File: config.mk
export PLATFORM = ihp-sg13g2
export DESIGN_NAME = data_mover_sched_flat
export DESIGN_NICKNAME = d
export VERILOG_FILES = /design/src/rtl/data_mover_sched_if.sv /design/src/rtl/data_mover_sched.sv /design/src/flat_wrapper.sv
export SDC_FILE = /design/constraint.sdc
export NUM_CORES = 1
export LEC_CHECK = 0
export BUFFER_PORTS_ARGS = -buffer_cell sg13g2_buf_2
export CORE_UTILIZATION = 50
export CTS_CLUSTER_DIAMETER = 150
export CTS_CLUSTER_SIZE = 7
export DETAILED_ROUTE_END_ITERATION = 16
export HOLD_SLACK_MARGIN = 0.06
export PLACE_DENSITY = 0.91
export SYNTH_ARGS = -nofsm -noshare
export SYNTH_HDL_FRONTEND = slang
export SYNTH_SLANG_ARGS = --single-unit
File: constraint.sdc
create_clock -name clk -period 6.1 [get_ports clk]
set_input_delay 1.525 -clock clk [delete_from_list [all_inputs] [get_ports clk]]
set_output_delay 1.525 -clock clk [all_outputs]
set_load 0.03 [all_outputs]
File: src/rtl/data_mover_sched_if.sv
// ---------------------------------------------------------------------------
// data_mover_sched_if
//   Bundles the scheduler's requester-side and mover-side signals.
//
//   Requester side : i_req, i_num_cnt, i_timeout  -> scheduler
//                    o_ack, o_done, o_err, o_busy, o_owner <- scheduler
//   Mover side     : o_run, o_num_cnt             -> mover i_run/i_num_cnt
//                    i_idle, i_done               <- mover o_idle/o_done
//
//   modport slave  : the scheduler's view.
//   modport master : the environment's view (host control plus mover).
// ---------------------------------------------------------------------------
interface data_mover_sched_if #(
  parameter int IDW    = 2,
  parameter int AWIDTH = 12,
  parameter int TW     = 16
);
  localparam int NUM_REQ = 1 << IDW;

  // requester side
  logic [NUM_REQ-1:0]        i_req;
  logic [NUM_REQ*AWIDTH-1:0] i_num_cnt;
  logic [TW-1:0]             i_timeout;
  logic [NUM_REQ-1:0]        o_ack;
  logic [NUM_REQ-1:0]        o_done;
  logic [NUM_REQ-1:0]        o_err;
  logic                      o_busy;
  logic [IDW-1:0]            o_owner;

  // mover side
  logic                      o_run;
  logic [AWIDTH-1:0]         o_num_cnt;
  logic                      i_idle;
  logic                      i_done;

  modport slave (
    input  i_req, i_num_cnt, i_timeout, i_idle, i_done,
    output o_ack, o_done, o_err, o_busy, o_owner, o_run, o_num_cnt
  );

  modport master (
    output i_req, i_num_cnt, i_timeout, i_idle, i_done,
    input  o_ack, o_done, o_err, o_busy, o_owner, o_run, o_num_cnt
  );
endinterface

File: src/rtl/data_mover_sched.sv
// ---------------------------------------------------------------------------
// data_mover_sched
//   Round-robin scheduler sharing one BRAM copy engine among NUM_REQ
//   requesters. A winner's count is latched, the mover is kicked with a
//   one-cycle run pulse, and the scheduler waits for the mover's done. A
//   watchdog reports a stuck transfer through o_err and then drains until the
//   mover settles, since the mover itself cannot be aborted.
//
// Ports:
//   clk    - rising-edge clock
//   reset  - asynchronous, active-high
//   bus    - data_mover_sched_if.slave
//            i_req/i_num_cnt/i_timeout : requests, packed counts, watchdog
//            o_ack/o_done/o_err        : one-hot single-cycle pulses
//            o_busy/o_owner            : status
//            o_run/o_num_cnt           : to the mover
//            i_idle/i_done             : from the mover
//
// Timing: o_ack is asserted in the IDLE cycle that makes the grant, so o_run
// (decoded from LAUNCH) follows one cycle later. o_err is asserted in the WAIT
// cycle where the watchdog expires; o_done is decoded from FIN, the cycle
// after the mover's done.
// ---------------------------------------------------------------------------
module data_mover_sched #(
  parameter int IDW    = 2,
  parameter int AWIDTH = 12,
  parameter int TW     = 16
) (
  input  logic               clk,
  input  logic               reset,
  data_mover_sched_if.slave  bus
);
  localparam int NUM_REQ = 1 << IDW;

  localparam logic [2:0] S_IDLE   = 3'd0;
  localparam logic [2:0] S_LAUNCH = 3'd1;
  localparam logic [2:0] S_WAIT   = 3'd2;
  localparam logic [2:0] S_FIN    = 3'd3;
  localparam logic [2:0] S_DRAIN  = 3'd4;

  logic [2:0]        state;
  logic [IDW-1:0]    last;     // most recently served requester
  logic [IDW-1:0]    owner;
  logic [AWIDTH-1:0] cnt;
  logic [TW-1:0]     wd;

  logic [IDW-1:0]    win;
  logic              win_vld;
  logic [IDW-1:0]    cand;
  logic [AWIDTH-1:0] win_cnt;
  logic              grant;
  logic              wd_hit;

  // Round-robin search starting just after the last served id. The IDW-bit
  // sum wraps naturally, giving the modulo-NUM_REQ order; i == NUM_REQ
  // lands back on 'last' itself, which is lowest priority.
  always_comb begin
    win     = '0;
    win_vld = 1'b0;
    cand    = '0;
    for (int i = 1; i <= NUM_REQ; i++) begin
      cand = last + IDW'(i);
      if (!win_vld && bus.i_req[cand]) begin
        win     = cand;
        win_vld = 1'b1;
      end
    end
  end

  assign win_cnt = bus.i_num_cnt[int'(win)*AWIDTH +: AWIDTH];
  assign grant   = (state == S_IDLE) && bus.i_idle && win_vld;

  // Watchdog expiry; a zero limit disables it.
  assign wd_hit  = (bus.i_timeout != '0) && (wd == bus.i_timeout - TW'(1));

  always_ff @(posedge clk or posedge reset) begin
    if (reset) begin
      state <= S_IDLE;
      last  <= IDW'(NUM_REQ - 1);
      owner <= '0;
      cnt   <= '0;
      wd    <= '0;
    end else begin
      case (state)
        S_IDLE: begin
          if (grant) begin
            owner <= win;
            cnt   <= win_cnt;
            // A zero count would make the mover run a full 2**AWIDTH
            // transfer, so it is completed without touching the mover.
            state <= (win_cnt == '0) ? S_FIN : S_LAUNCH;
          end
        end
        S_LAUNCH: begin
          wd    <= '0;
          state <= S_WAIT;
        end
        S_WAIT: begin
          if (wd != '1) wd <= wd + TW'(1);
          if (bus.i_done)  state <= S_FIN;
          else if (wd_hit) state <= S_DRAIN;
        end
        S_FIN: begin
          last  <= owner;
          state <= S_IDLE;
        end
        S_DRAIN: begin
          // Timed-out transfer is never reported done; just wait for the
          // mover to settle before arbitrating again.
          if (bus.i_done || bus.i_idle) begin
            last  <= owner;
            state <= S_IDLE;
          end
        end
        default: state <= S_IDLE;
      endcase
    end
  end

  // o_ack is gated by reset so the combinational grant path cannot leak out
  // while the block is held in reset.
  assign bus.o_ack     = (grant && !reset) ? (NUM_REQ'(1) << win) : '0;
  // i_done wins over a same-cycle watchdog expiry.
  assign bus.o_err     = (state == S_WAIT && !bus.i_done && wd_hit)
                         ? (NUM_REQ'(1) << owner) : '0;
  assign bus.o_done    = (state == S_FIN) ? (NUM_REQ'(1) << owner) : '0;
  assign bus.o_run     = (state == S_LAUNCH);
  assign bus.o_busy    = (state != S_IDLE);
  assign bus.o_owner   = owner;
  assign bus.o_num_cnt = cnt;

endmodule

File: src/flat_wrapper.sv
// flat-port wrapper written by rule: the top's interface ports become plain ports
module data_mover_sched_flat 
#(
  parameter int IDW    = 2,
  parameter int AWIDTH = 12,
  parameter int TW     = 16
)
  (clk, reset, bus_i_req, bus_i_num_cnt, bus_i_timeout, bus_i_idle, bus_i_done, bus_o_ack, bus_o_done, bus_o_err, bus_o_busy, bus_o_owner, bus_o_run, bus_o_num_cnt);
  data_mover_sched_if #(.IDW(IDW), .AWIDTH(AWIDTH), .TW(TW)) bus_i ();
  input  logic clk;
  input  logic reset;
  input wire logic [$bits(bus_i.i_req)-1:0] bus_i_req;
  input wire logic [$bits(bus_i.i_num_cnt)-1:0] bus_i_num_cnt;
  input wire logic [$bits(bus_i.i_timeout)-1:0] bus_i_timeout;
  input wire logic [$bits(bus_i.i_idle)-1:0] bus_i_idle;
  input wire logic [$bits(bus_i.i_done)-1:0] bus_i_done;
  output wire logic [$bits(bus_i.o_ack)-1:0] bus_o_ack;
  output wire logic [$bits(bus_i.o_done)-1:0] bus_o_done;
  output wire logic [$bits(bus_i.o_err)-1:0] bus_o_err;
  output wire logic [$bits(bus_i.o_busy)-1:0] bus_o_busy;
  output wire logic [$bits(bus_i.o_owner)-1:0] bus_o_owner;
  output wire logic [$bits(bus_i.o_run)-1:0] bus_o_run;
  output wire logic [$bits(bus_i.o_num_cnt)-1:0] bus_o_num_cnt;
  assign bus_i.i_req = bus_i_req;
  assign bus_i.i_num_cnt = bus_i_num_cnt;
  assign bus_i.i_timeout = bus_i_timeout;
  assign bus_i.i_idle = bus_i_idle;
  assign bus_i.i_done = bus_i_done;
  assign bus_o_ack = bus_i.o_ack;
  assign bus_o_done = bus_i.o_done;
  assign bus_o_err = bus_i.o_err;
  assign bus_o_busy = bus_i.o_busy;
  assign bus_o_owner = bus_i.o_owner;
  assign bus_o_run = bus_i.o_run;
  assign bus_o_num_cnt = bus_i.o_num_cnt;
  data_mover_sched #(.IDW(IDW), .AWIDTH(AWIDTH), .TW(TW)) u_core (.clk(clk), .reset(reset), .bus(bus_i));
endmodule
File: ihp-sg13g2_excerpts/config.mk
# From ihp-sg13g2/config.mk (excerpt)
# The design's config.mk overrides what is set with ?=.
export DONT_USE_CELLS += \
sg13g2_lgcp_1 \
sg13g2_sighold \
sg13g2_slgcp_1 \
sg13g2_dfrbp_2
export IO_PLACER_V ?= Metal2
export IO_PLACER_H ?= Metal3
export MIN_ROUTING_LAYER    ?= Metal2
export MAX_ROUTING_LAYER    ?= Metal5
File: ihp-sg13g2_excerpts/tech.lef
# From ihp-sg13g2/lef/sg13g2_tech.lef (excerpt)
LAYER Metal1
  TYPE ROUTING ;
  DIRECTION HORIZONTAL ;
  PITCH 0.42 ;
  WIDTH 0.16 ;
END Metal1
LAYER Metal2
  TYPE ROUTING ;
  DIRECTION VERTICAL ;
  PITCH 0.48 ;
  WIDTH 0.20 ;
END Metal2
LAYER Metal3
  TYPE ROUTING ;
  DIRECTION HORIZONTAL ;
  PITCH 0.42 ;
  WIDTH 0.20 ;
END Metal3
LAYER Metal4
  TYPE ROUTING ;
  DIRECTION VERTICAL ;
  PITCH 0.48 ;
  WIDTH 0.20 ;
END Metal4
LAYER Metal5
  TYPE ROUTING ;
  DIRECTION HORIZONTAL ;
  PITCH 0.42 ;
  WIDTH 0.20 ;
END Metal5
# From ihp-sg13g2/lef/sg13g2_stdcell.lef (excerpt)
SITE CoreSite
  CLASS CORE ;
  SIZE 0.48 BY 3.78 ;
END CoreSite
File: ihp-sg13g2_excerpts/setRC.tcl
# From ihp-sg13g2/setRC.tcl (excerpt)
# Resistance in kohm and capacitance in pF, per um of wire. Final timing uses extracted values instead.
set_layer_rc -layer Metal2 -resistance 2.53519E-03 -capacitance 1.69121E-04
set_layer_rc -layer Metal3 -resistance 1.54329E-03 -capacitance 1.82832E-04
set_layer_rc -layer Metal4 -resistance 6.31424E-04 -capacitance 1.66454E-04
set_layer_rc -layer Metal5 -resistance 6.84051E-04 -capacitance 8.57431E-05
set_wire_rc -signal -resistance 2.07259E-03 -capacitance 1.73072E-04
set_wire_rc -clock -resistance 2.48603E-03 -capacitance 1.44812E-04
File: ihp-sg13g2_excerpts/cells.lib
/* Excerpt of the cell library that the flow read, with its values unchanged. Cells: for some kinds
   of gate, the type with the most instances after synthesis of the first run. Some cells of the
   worst setup path after synthesis of the first run are included. Some of that path's arcs have
   their delay table, in full. The other tables are samples, cut to their first index points. Other
   cells, attributes and tables are omitted. */
/* ihp-sg13g2/lib/sg13g2_stdcell_typ_1p20V_25C.lib */
library (sg13g2_stdcell_typ_1p20V_25C) {
  delay_model : table_lookup;
  capacitive_load_unit (1,pf);
  leakage_power_unit : "1pW";
  time_unit : "1ns";
  voltage_unit : "1V";
  input_threshold_pct_fall : 50;
  input_threshold_pct_rise : 50;
  nom_temperature : 25;
  nom_voltage : 1.2;
  output_threshold_pct_fall : 50;
  output_threshold_pct_rise : 50;
  slew_lower_threshold_pct_fall : 20;
  slew_lower_threshold_pct_rise : 20;
  slew_upper_threshold_pct_fall : 80;
  slew_upper_threshold_pct_rise : 80;
  operating_conditions (sg13g2_stdcell_typ_1p20V_25C) {
    process : 1;
    temperature : 25;
    voltage : 1.2;
  }
  lu_table_template (TIMING_DELAY_7x7ds1) {
    variable_1 : input_net_transition;
    variable_2 : total_output_net_capacitance;
  }
  power_lut_template (passive_POWER_7x1ds1) {
    variable_1 : input_transition_time;
  }
  cell (sg13g2_dfrbpq_1) {
    area : 48.9888;
    cell_leakage_power : 510.516;
    pin (Q) {
      direction : "output";
      function : "IQ";
    }
    pin (CLK) {
      direction : "input";
      capacitance : 0.00276968;
      internal_power () {
        rise_power (passive_POWER_7x1ds1) {
          index_1 ("0.0186, 0.0966");
          values ( \
            "0.0110468, 0.0106605" \
          );
        }
      }
    }
    pin (D) {
      direction : "input";
      capacitance : 0.00141962;
    }
    pin (RESET_B) {
      direction : "input";
      capacitance : 0.00508666;
    }
    ff (IQ,IQN) {
      clear : "RESET_B'";
      clocked_on : "CLK";
      next_state : "D";
    }
  }
  cell (sg13g2_nor2_1) {
    area : 7.2576;
    cell_leakage_power : 82.9235;
    pin (Y) {
      direction : "output";
      function : "!(A+B)";
    }
    pin (A) {
      direction : "input";
      capacitance : 0.00304068;
    }
    pin (B) {
      direction : "input";
      capacitance : 0.00291906;
    }
  }
  cell (sg13g2_nor3_1) {
    area : 9.072;
    pin (Y) {
      direction : "output";
      function : "!(A+B+C)";
      timing () {
        related_pin : "C";
        timing_sense : negative_unate;
        timing_type : combinational;
        cell_rise (TIMING_DELAY_7x7ds1) {
          index_1 ("0.0186, 0.0966, 0.174, 0.3294, 0.6408, 1.263, 2.5074");
          index_2 ("0.001, 0.0234, 0.039, 0.0648, 0.108, 0.18, 0.3");
          values ( \
            "0.05497, 0.255903, 0.392517, 0.618077, 0.995398, 1.62475, 2.67217", \
            "0.079928, 0.28532, 0.42247, 0.648649, 1.02742, 1.6559, 2.70405", \
            "0.0963977, 0.315647, 0.452484, 0.678887, 1.0568, 1.68655, 2.73439", \
            "0.11943, 0.375461, 0.516709, 0.74326, 1.12112, 1.75048, 2.79877", \
            "0.152682, 0.473243, 0.633798, 0.873176, 1.25466, 1.88333, 2.93113", \
            "0.200094, 0.611651, 0.809913, 1.09075, 1.50509, 2.14683, 3.19143", \
            "0.268871, 0.802406, 1.05985, 1.41127, 1.91209, 2.6306, 3.7215" \
          );
        }
      }
    }
    pin (A) {
      direction : "input";
      capacitance : 0.00301098;
    }
    pin (B) {
      direction : "input";
      capacitance : 0.00302226;
    }
    pin (C) {
      direction : "input";
      capacitance : 0.00289876;
    }
  }
  cell (sg13g2_o21ai_1) {
    area : 9.072;
    cell_leakage_power : 126.64;
    pin (Y) {
      direction : "output";
      function : "!((A1+A2)*B1)";
    }
    pin (A1) {
      direction : "input";
      capacitance : 0.00337155;
    }
    pin (A2) {
      direction : "input";
      capacitance : 0.0033406;
    }
    pin (B1) {
      direction : "input";
      capacitance : 0.00320963;
    }
  }
  cell (sg13g2_or4_1) {
    area : 14.5152;
    pin (X) {
      direction : "output";
      function : "(A+B+C+D)";
      timing () {
        related_pin : "A";
        timing_sense : positive_unate;
        timing_type : combinational;
        cell_fall (TIMING_DELAY_7x7ds1) {
          index_1 ("0.0186, 0.0966, 0.174, 0.3294, 0.6408, 1.263, 2.5074");
          index_2 ("0.001, 0.0234, 0.039, 0.0648, 0.108, 0.18, 0.3");
          values ( \
            "0.186325, 0.273292, 0.314355, 0.376627, 0.47518, 0.635858, 0.90263", \
            "0.21251, 0.299456, 0.341238, 0.403, 0.501472, 0.662333, 0.928837", \
            "0.231399, 0.318971, 0.360401, 0.422785, 0.520952, 0.681753, 0.948369", \
            "0.259576, 0.349301, 0.391453, 0.454151, 0.552887, 0.713769, 0.980452", \
            "0.297874, 0.392412, 0.436033, 0.500334, 0.599201, 0.760749, 1.0277", \
            "0.342544, 0.448359, 0.494647, 0.560988, 0.661532, 0.823234, 1.09098", \
            "0.390952, 0.517973, 0.570618, 0.642783, 0.748923, 0.912335, 1.18113" \
          );
        }
      }
    }
    pin (A) {
      direction : "input";
      capacitance : 0.00258785;
    }
    pin (B) {
      direction : "input";
      capacitance : 0.00249715;
    }
    pin (C) {
      direction : "input";
      capacitance : 0.00246439;
    }
    pin (D) {
      direction : "input";
      capacitance : 0.00238229;
    }
  }
}
======== The excerpt's cells in the synthesized netlist of the first run ========
cells by type
  cell type                      count  total area (µm²)
  dfrbpq_1                       35     1714.6
  nor2_1                         24     174.2
  o21ai_1                        23     208.7
  nor3_1                         17     154.2
  or4_1                          4      58.1
  types not in the excerpt (28)  199    2485.7
  total                          302    4795.4

======== Worst setup path after synthesis of the first run, arc by arc ========
Ideal clock, no wire load.
launch
  path type ............................... input-to-output
  input arrival ........................... 1.5250 ns
arc by arc
  cell type  pins    edge in and out  slew at the input (ns)  load capacitance (pF)  arc delay (ns)  output arrival (ns)
  or4_1      A to X  fall to fall     0.0000                  0.0134                 0.2282          1.7532
  or3_1      B to X  fall to fall     0.0752                  0.0131                 0.1892          1.9424
  or4_1      C to X  fall to fall     0.0645                  0.0050                 0.1969          2.1392
  mux2_1     S to X  fall to fall     0.0485                  0.0084                 0.1419          2.2811
  nor4_2     C to Y  fall to rise     0.0508                  0.0091                 0.1504          2.4314
  nand3_1    A to Y  rise to fall     0.1410                  0.0056                 0.1116          2.5430
  nor3_1     C to Y  fall to rise     0.0900                  0.0300                 0.3408          2.8839
end of the path
  data arrival time ....................... 2.8839 ns
  data required time ...................... 4.5750 ns
  path slack .............................. 1.6911 ns

==> flow_summary.toml, run 1 <==
[pwr]
power_density_nw_per_um2 = 162.0
vdd_drop_max_uv = 2409
p_leak_nw = 242.3
power_mw = 0.9440

[synth]
syn_nets = 374
synth_cells = 302
synthTopCellsByCount = "35 x dfrbpq_1, 24 x nor2_1, 23 x o21ai_1"
seq_area_frac_synth = 0.3576
synth_mux_area_frac = 0.1597
yosys-top-cells-area = "dfrbpq_1 36%, mux4_1 9.5%, mux2_1 6.4%"
synth_top_cell_area_share = 0.3576
synth-seq-cells = 35
yosys_warnings = 1
synth_comb_area_leader = "simple AND/OR/NAND/NOR gates"
synth_xor_xnor_area_share = 0.04540
yosys.area.top_type = "dfrbpq_1"
yosysMostFrequentCell = "dfrbpq_1"
synth-compound-area-share = 0.1143
synth.avg_cell_area_um2 = 15.88
syn_area_um2 = 4795
synthFlopType = "dfrbpq_1"
yosysUniqueCellTypes = 33
yosys.area_share.simple = 0.2698

[clock_network]
clock_latency_ns = 0.22
postCtsSetupRepairBufs = 0
cts_inserted_buffers = 9
cts_resized = 0
clkSinkCount = 35
cts_root_buf = "buf_4"
cts_tree = "done"
ctsHoldBuffers = 0
htreeDepth = 3
cts.clk_slew.worst_paths_ns = 0.04
ctsLongestPathBuffers = 2

[grt]
antenna_found_initial = 0
grt_pass1_wl_um = 17220
top_usage_layer = "Metal2"
track_usage = 0.08714
use_metal4 = 0
grt_max_degree = 9
grt_pass1_vias = 2733
use_metal2 = 0.2130
use_metal3 = 0.1436
grt_overflow = 0

[flow_run]
cap_violations = 0

[sta]
slew_violations = 0
final.setup.tns_ns = 0
finalSetupViolCount = 0
period_share = 0.7534
fin_crit_ns = 4.596
drv_fanout = 0
hold_viol = 0
clock.fmax_mhz = 217.6
rsz0062_at_grt = "no"
skew_ns = 0.005903
worst_pin_slew_ns = 0.6726
relSlewSlack = 0.7318

[detailed_routing]
drtAntennaViolNets = 0
drt_iter0_markers = 218
wire_per_inst_um = 26.44
route.vias.total = 2642
drc = 0
dr.pass1.iters = 4
vias_per_cell = 6.321
wl_um = 11050

[die]
die_h_um = 132.9
rows = 25
fp.coreArea_um2 = 9208
tap_cells = 0
initial_utilization = 0.5208
ios = 100
die_w_um = 132.9
dieArea_um2 = 17670

[setup_path]
crit_path_end_kind = "output pin"
cp_slowest_cell = "or4_1"
crit_type = "in2out"
cpPeakStageDelay_ns = 0.27
worstPathCellList = "buf_2 > or4_1 > or3_1 > or4_1 > mux2_1 > nor4_2 > nand4_1 > nor2_1 > buf_2"
path_max_fanout = 5
crit_path_start_kind = "input port"
cp_data_required_time_ns = 4.58
arrival_ns = 3.07

[cells_and_area]
nets = 487
multiInputGateArea_um2 = 2825
drive_above_1_share = 0.2679
synthToLayoutAreaGrowth_pct = 21.53
diodes = 0
fillers = 488
stdcell_area_um2 = 5828
seq_area_um2 = 1715

[place]
gp_congestion = 0.6370
dp_hpwl_um = 9084
port_buffers = 99
place_area_um2 = 5670

[run_status]
outcome = "finished clean"

[worst_hold_path]
min_path_type = "reg2reg"
==> logic make-up after synthesis <==
logic type,Yosys count
flip-flops,35
multiplexers,29
AND/OR/NAND/NOR,135
AO/OA/AOI/OAI,54
buffers and inverters,34
XOR/XNOR,15
==> sequential cells by signal, summed over array words and instances, names as in the netlist <==
signal and count:
u_core.bus.o_num_cnt 12, u_core.bus.o_owner 2, u_core.last 2, u_core.state 3, u_core.wd 16
==> worst max-delay path, delay by kind of cell <==
kind | cells | cell delay (ns)
and+or+nand+nor | 6 | 1.17
muxes | 1 | 0.16
buffers and inverters | 2 | 0.20
==> area by class of cell <==
| class | instances | area share |
|---|---|---|
| sequential | 35 | 0.2942 |
| inverter | 20 | 0.01868 |
| clock buffer | 9 | 0.02242 |
| timing repair buffer | 116 | 0.1753 |
| clock inverter | 5 | 0.004670 |
| multi-input combinational | 233 | 0.4847 |
==> per-stage QoR <==
step,util,std cells,worst slack (ns),hold WS [ns]
after detailed placement,0.6158,404,1.519,0.3060
after CTS,0.6329,418,1.514,0.3171
final,0.6329,418,1.504,0.3120
after global routing,0.6329,418,1.401,0.3336
after floorplan,-,302,1.691,0.2893
after global placement,0.6158,404,1.556,0.2994
==> layer usage <==
metal	part of all wire	vias to the layer above	wire length (µm)
Metal3	0.47	77	5185
Metal2	0.49	1196	5469
Metal1	-	1369	-
Metal4	0.036	0	399
Metal5	0	-	0
==> worst paths after layout <==
kind	startpoint	end	slack [ns]	cells past startpoint
worst max-delay path	bus_i_timeout[1]	bus_o_err[2]	1.50	9
worst min-delay path	u_core.bus.o_owner[1]$_DFFE_PP0P_	u_core.bus.o_owner[1]$_DFFE_PP0P_	0.31	2
worst max register to register	u_core.last[1]$_DFFE_PP1P_	u_core.state[1]$_DFFE_PP0P_	3.80	8
worst min register to register	u_core.bus.o_owner[1]$_DFFE_PP0P_	u_core.bus.o_owner[1]$_DFFE_PP0P_	0.31	2
max in group asynchronous	reset	u_core.state[1]$_DFFE_PP0P_	3.87	4
min in group asynchronous	reset	u_core.wd[0]$_DFFE_PP0P_	1.69	2
==> layout by cell type, fill, tap and decap left out, types with 12 or more instances in the layout <==
cell and instances:
buf_2 99, dfrbpq_1 35, inv_1 25, nor2_1 24, o21ai_1 23, nor3_1 17, mux2_1 17, buf_1 17
a21oi_1 16, nand2_1 15, nand3_1 13, nor4_1 13, mux4_1 12
==> power by group <==
group          switching [mW]  internal [mW]
clock network          0.0553         0.0565
logic                   0.219          0.178
registers              0.0325          0.403
No activity file was read; power rests on OpenSTA's default activity.
==> run 2, diff against run 1 <==
==> constraint.sdc (replaced) <==
create_clock -name clk -period 4.65 [get_ports clk]
set_input_delay 1.1625 -clock clk [delete_from_list [all_inputs] [get_ports clk]]
set_output_delay 1.1625 -clock clk [all_outputs]
set_load 0.03 [all_outputs]
==> run 2 against run 1 <==
  * Worst setup slack got worse by 0.71 ns
  * Total power increased by 31%
  * Critical path depth unchanged
  * Sequential share of layout area about the same
  * Sequential power increased by 31%
  * Clock-buffer cell count unchanged
  * Worst hold slack got worse by 0.0057 ns
==> flow_summary.toml, run 2 (synthesis gave the netlist of run 1 again) <==
[detailed_routing]
dr.pass1.iters = 4
drc = 0
wl_metal2_um = 5416
wire_per_inst_um = 26.06
routed-wl-metal4_um = 418
wl_metal3_um = 5084
wl_um = 10920
drtAntennaViolNets = 0
route.vias.total = 2594
vias_per_cell = 6.191
drt_iter0_markers = 261

[die]
ios = 100
die_w_um = 132.9
fp.coreArea_um2 = 9208
die_h_um = 132.9
initial_utilization = 0.5208
dieArea_um2 = 17670
rows = 25
tap_cells = 0

[pwr]
p_leak_nw = 246.8
power_mw = 1.235
power_density_nw_per_um2 = 211.6
vdd_drop_max_uv = 2242

[run_status]
outcome = "finished clean"

[setup_path]
reg2regPathDepth = 9
rrSetupSlack_ns = 2.51
arrival_ns = 2.69
startpoint = "bus_i_timeout[1]"
cp_data_required_time_ns = 3.49
r2r-start = "u_core.last[1]$_DFFE_PP1P_"
crit_path_end_kind = "output pin"
crit_path_start_kind = "input port"
regToRegEndpoint = "u_core.state[1]$_DFFE_PP0P_"
crit_type = "in2out"
path_max_fanout = 5

[worst_hold_path]
min_to = "u_core.bus.o_owner[1]$_DFFE_PP0P_"
min_path_type = "reg2reg"
min_path_cells = 2
min_from = "u_core.bus.o_owner[1]$_DFFE_PP0P_"

[clock_network]
cts_root_buf = "buf_4"
cts_resized = 0
cts.clk_slew.worst_paths_ns = 0.04
clkSinkCount = 35
htreeDepth = 3
cts_tree = "done"
clock_latency_ns = 0.22
ctsLongestPathBuffers = 2
postCtsSetupRepairBufs = 0
ctsHoldBuffers = 0
cts_inserted_buffers = 9

[cells_and_area]
diodes = 0
top_register = "u_core.wd"
layout_commonest_cell = "buf_2"
drive_above_1_share = 0.2673
synthToLayoutAreaGrowth_pct = 21.68
nets = 488
largest_register_ffs = 16
layout_common_cells = "99 x buf_2, 35 x dfrbpq_1, 25 x inv_1"

[sta]
final.setup.tns_ns = 0
rsz0062_at_grt = "no"
worst_pin_slew_ns = 0.3626
relSlewSlack = 0.8554
clock.fmax_mhz = 259.6
slew_violations = 0
finalSetupViolCount = 0
drv_fanout = 0
hold_viol = 0
period_share = 0.8284
skew_ns = 0.006245
fin_crit_ns = 3.852

[grt]
grt_pass1_wl_um = 16820
grt_overflow = 0
grt_max_degree = 9
antenna_found_initial = 0
grt_pass1_vias = 2630
track_usage = 0.08512

[place]
dp_hpwl_um = 9191
gp_congestion = 0.6368
port_buffers = 99

[flow_run]
cap_violations = 0
[run 2: area by class of cell]
| cell class | count | area (µm²) |
|---|---|---|
| multi-input combinational | 233 | 2825 |
| clock inverter | 5 | 27.22 |
| fill | 464 | 3373 |
| clock buffer | 9 | 130.6 |
| sequential | 35 | 1715 |
| timing repair buffer | 117 | 1029 |
| inverter | 20 | 108.9 |
[run 2: where the power goes]
group,switching [mW],internal [mW]
Clock,0.0706,0.0740
Sequential,0.0432,0.528
Combinational,0.285,0.234
Total,0.399,0.836
[run 2: how the worst max path moves through the flow]
stage	end	slack (ns)	cells past startpoint
global route	bus_o_err[1]	0.67	9
finish	bus_o_err[0]	0.80	9
CTS	bus_o_err[0]	0.80	9
floorplan	bus_o_err[0]	0.97	7
detailed placement	bus_o_err[0]	0.81	9
global placement	bus_o_err[3]	0.83	9
[run 2: per-layer routing]
layer,part of all wire,track usage
Metal5,0,0
Metal4,0.038,0
Metal3,0.47,0.1392
Metal2,0.50,0.2096
[run 2: worst max-delay path, stage by stage]
cell and delay [ns]:
buf_2 0.07, or4_1 0.28, or3_1 0.21, or4_1 0.21, mux2_1 0.15, nor4_2 0.20
nand3_1 0.15, nor3_1 0.11, buf_2 0.14
[run 2: stage by stage]
| stage | util | std cells | setup WS [ns] | instance area, µm² | hold WS (ns) |
|---|---|---|---|---|---|
| after floorplan | - | 302 | 0.9661 | 4795 | 0.2893 |
| after global placement | 0.6166 | 405 | 0.8290 | 5677 | 0.2956 |
| after detailed placement | 0.6166 | 405 | 0.8093 | 5677 | 0.2950 |
| after CTS | 0.6337 | 419 | 0.8010 | 5835 | 0.3064 |
| after global routing | 0.6337 | 419 | 0.6740 | 5835 | 0.3165 |
| final | 0.6337 | 419 | 0.7981 | 5835 | 0.3062 |
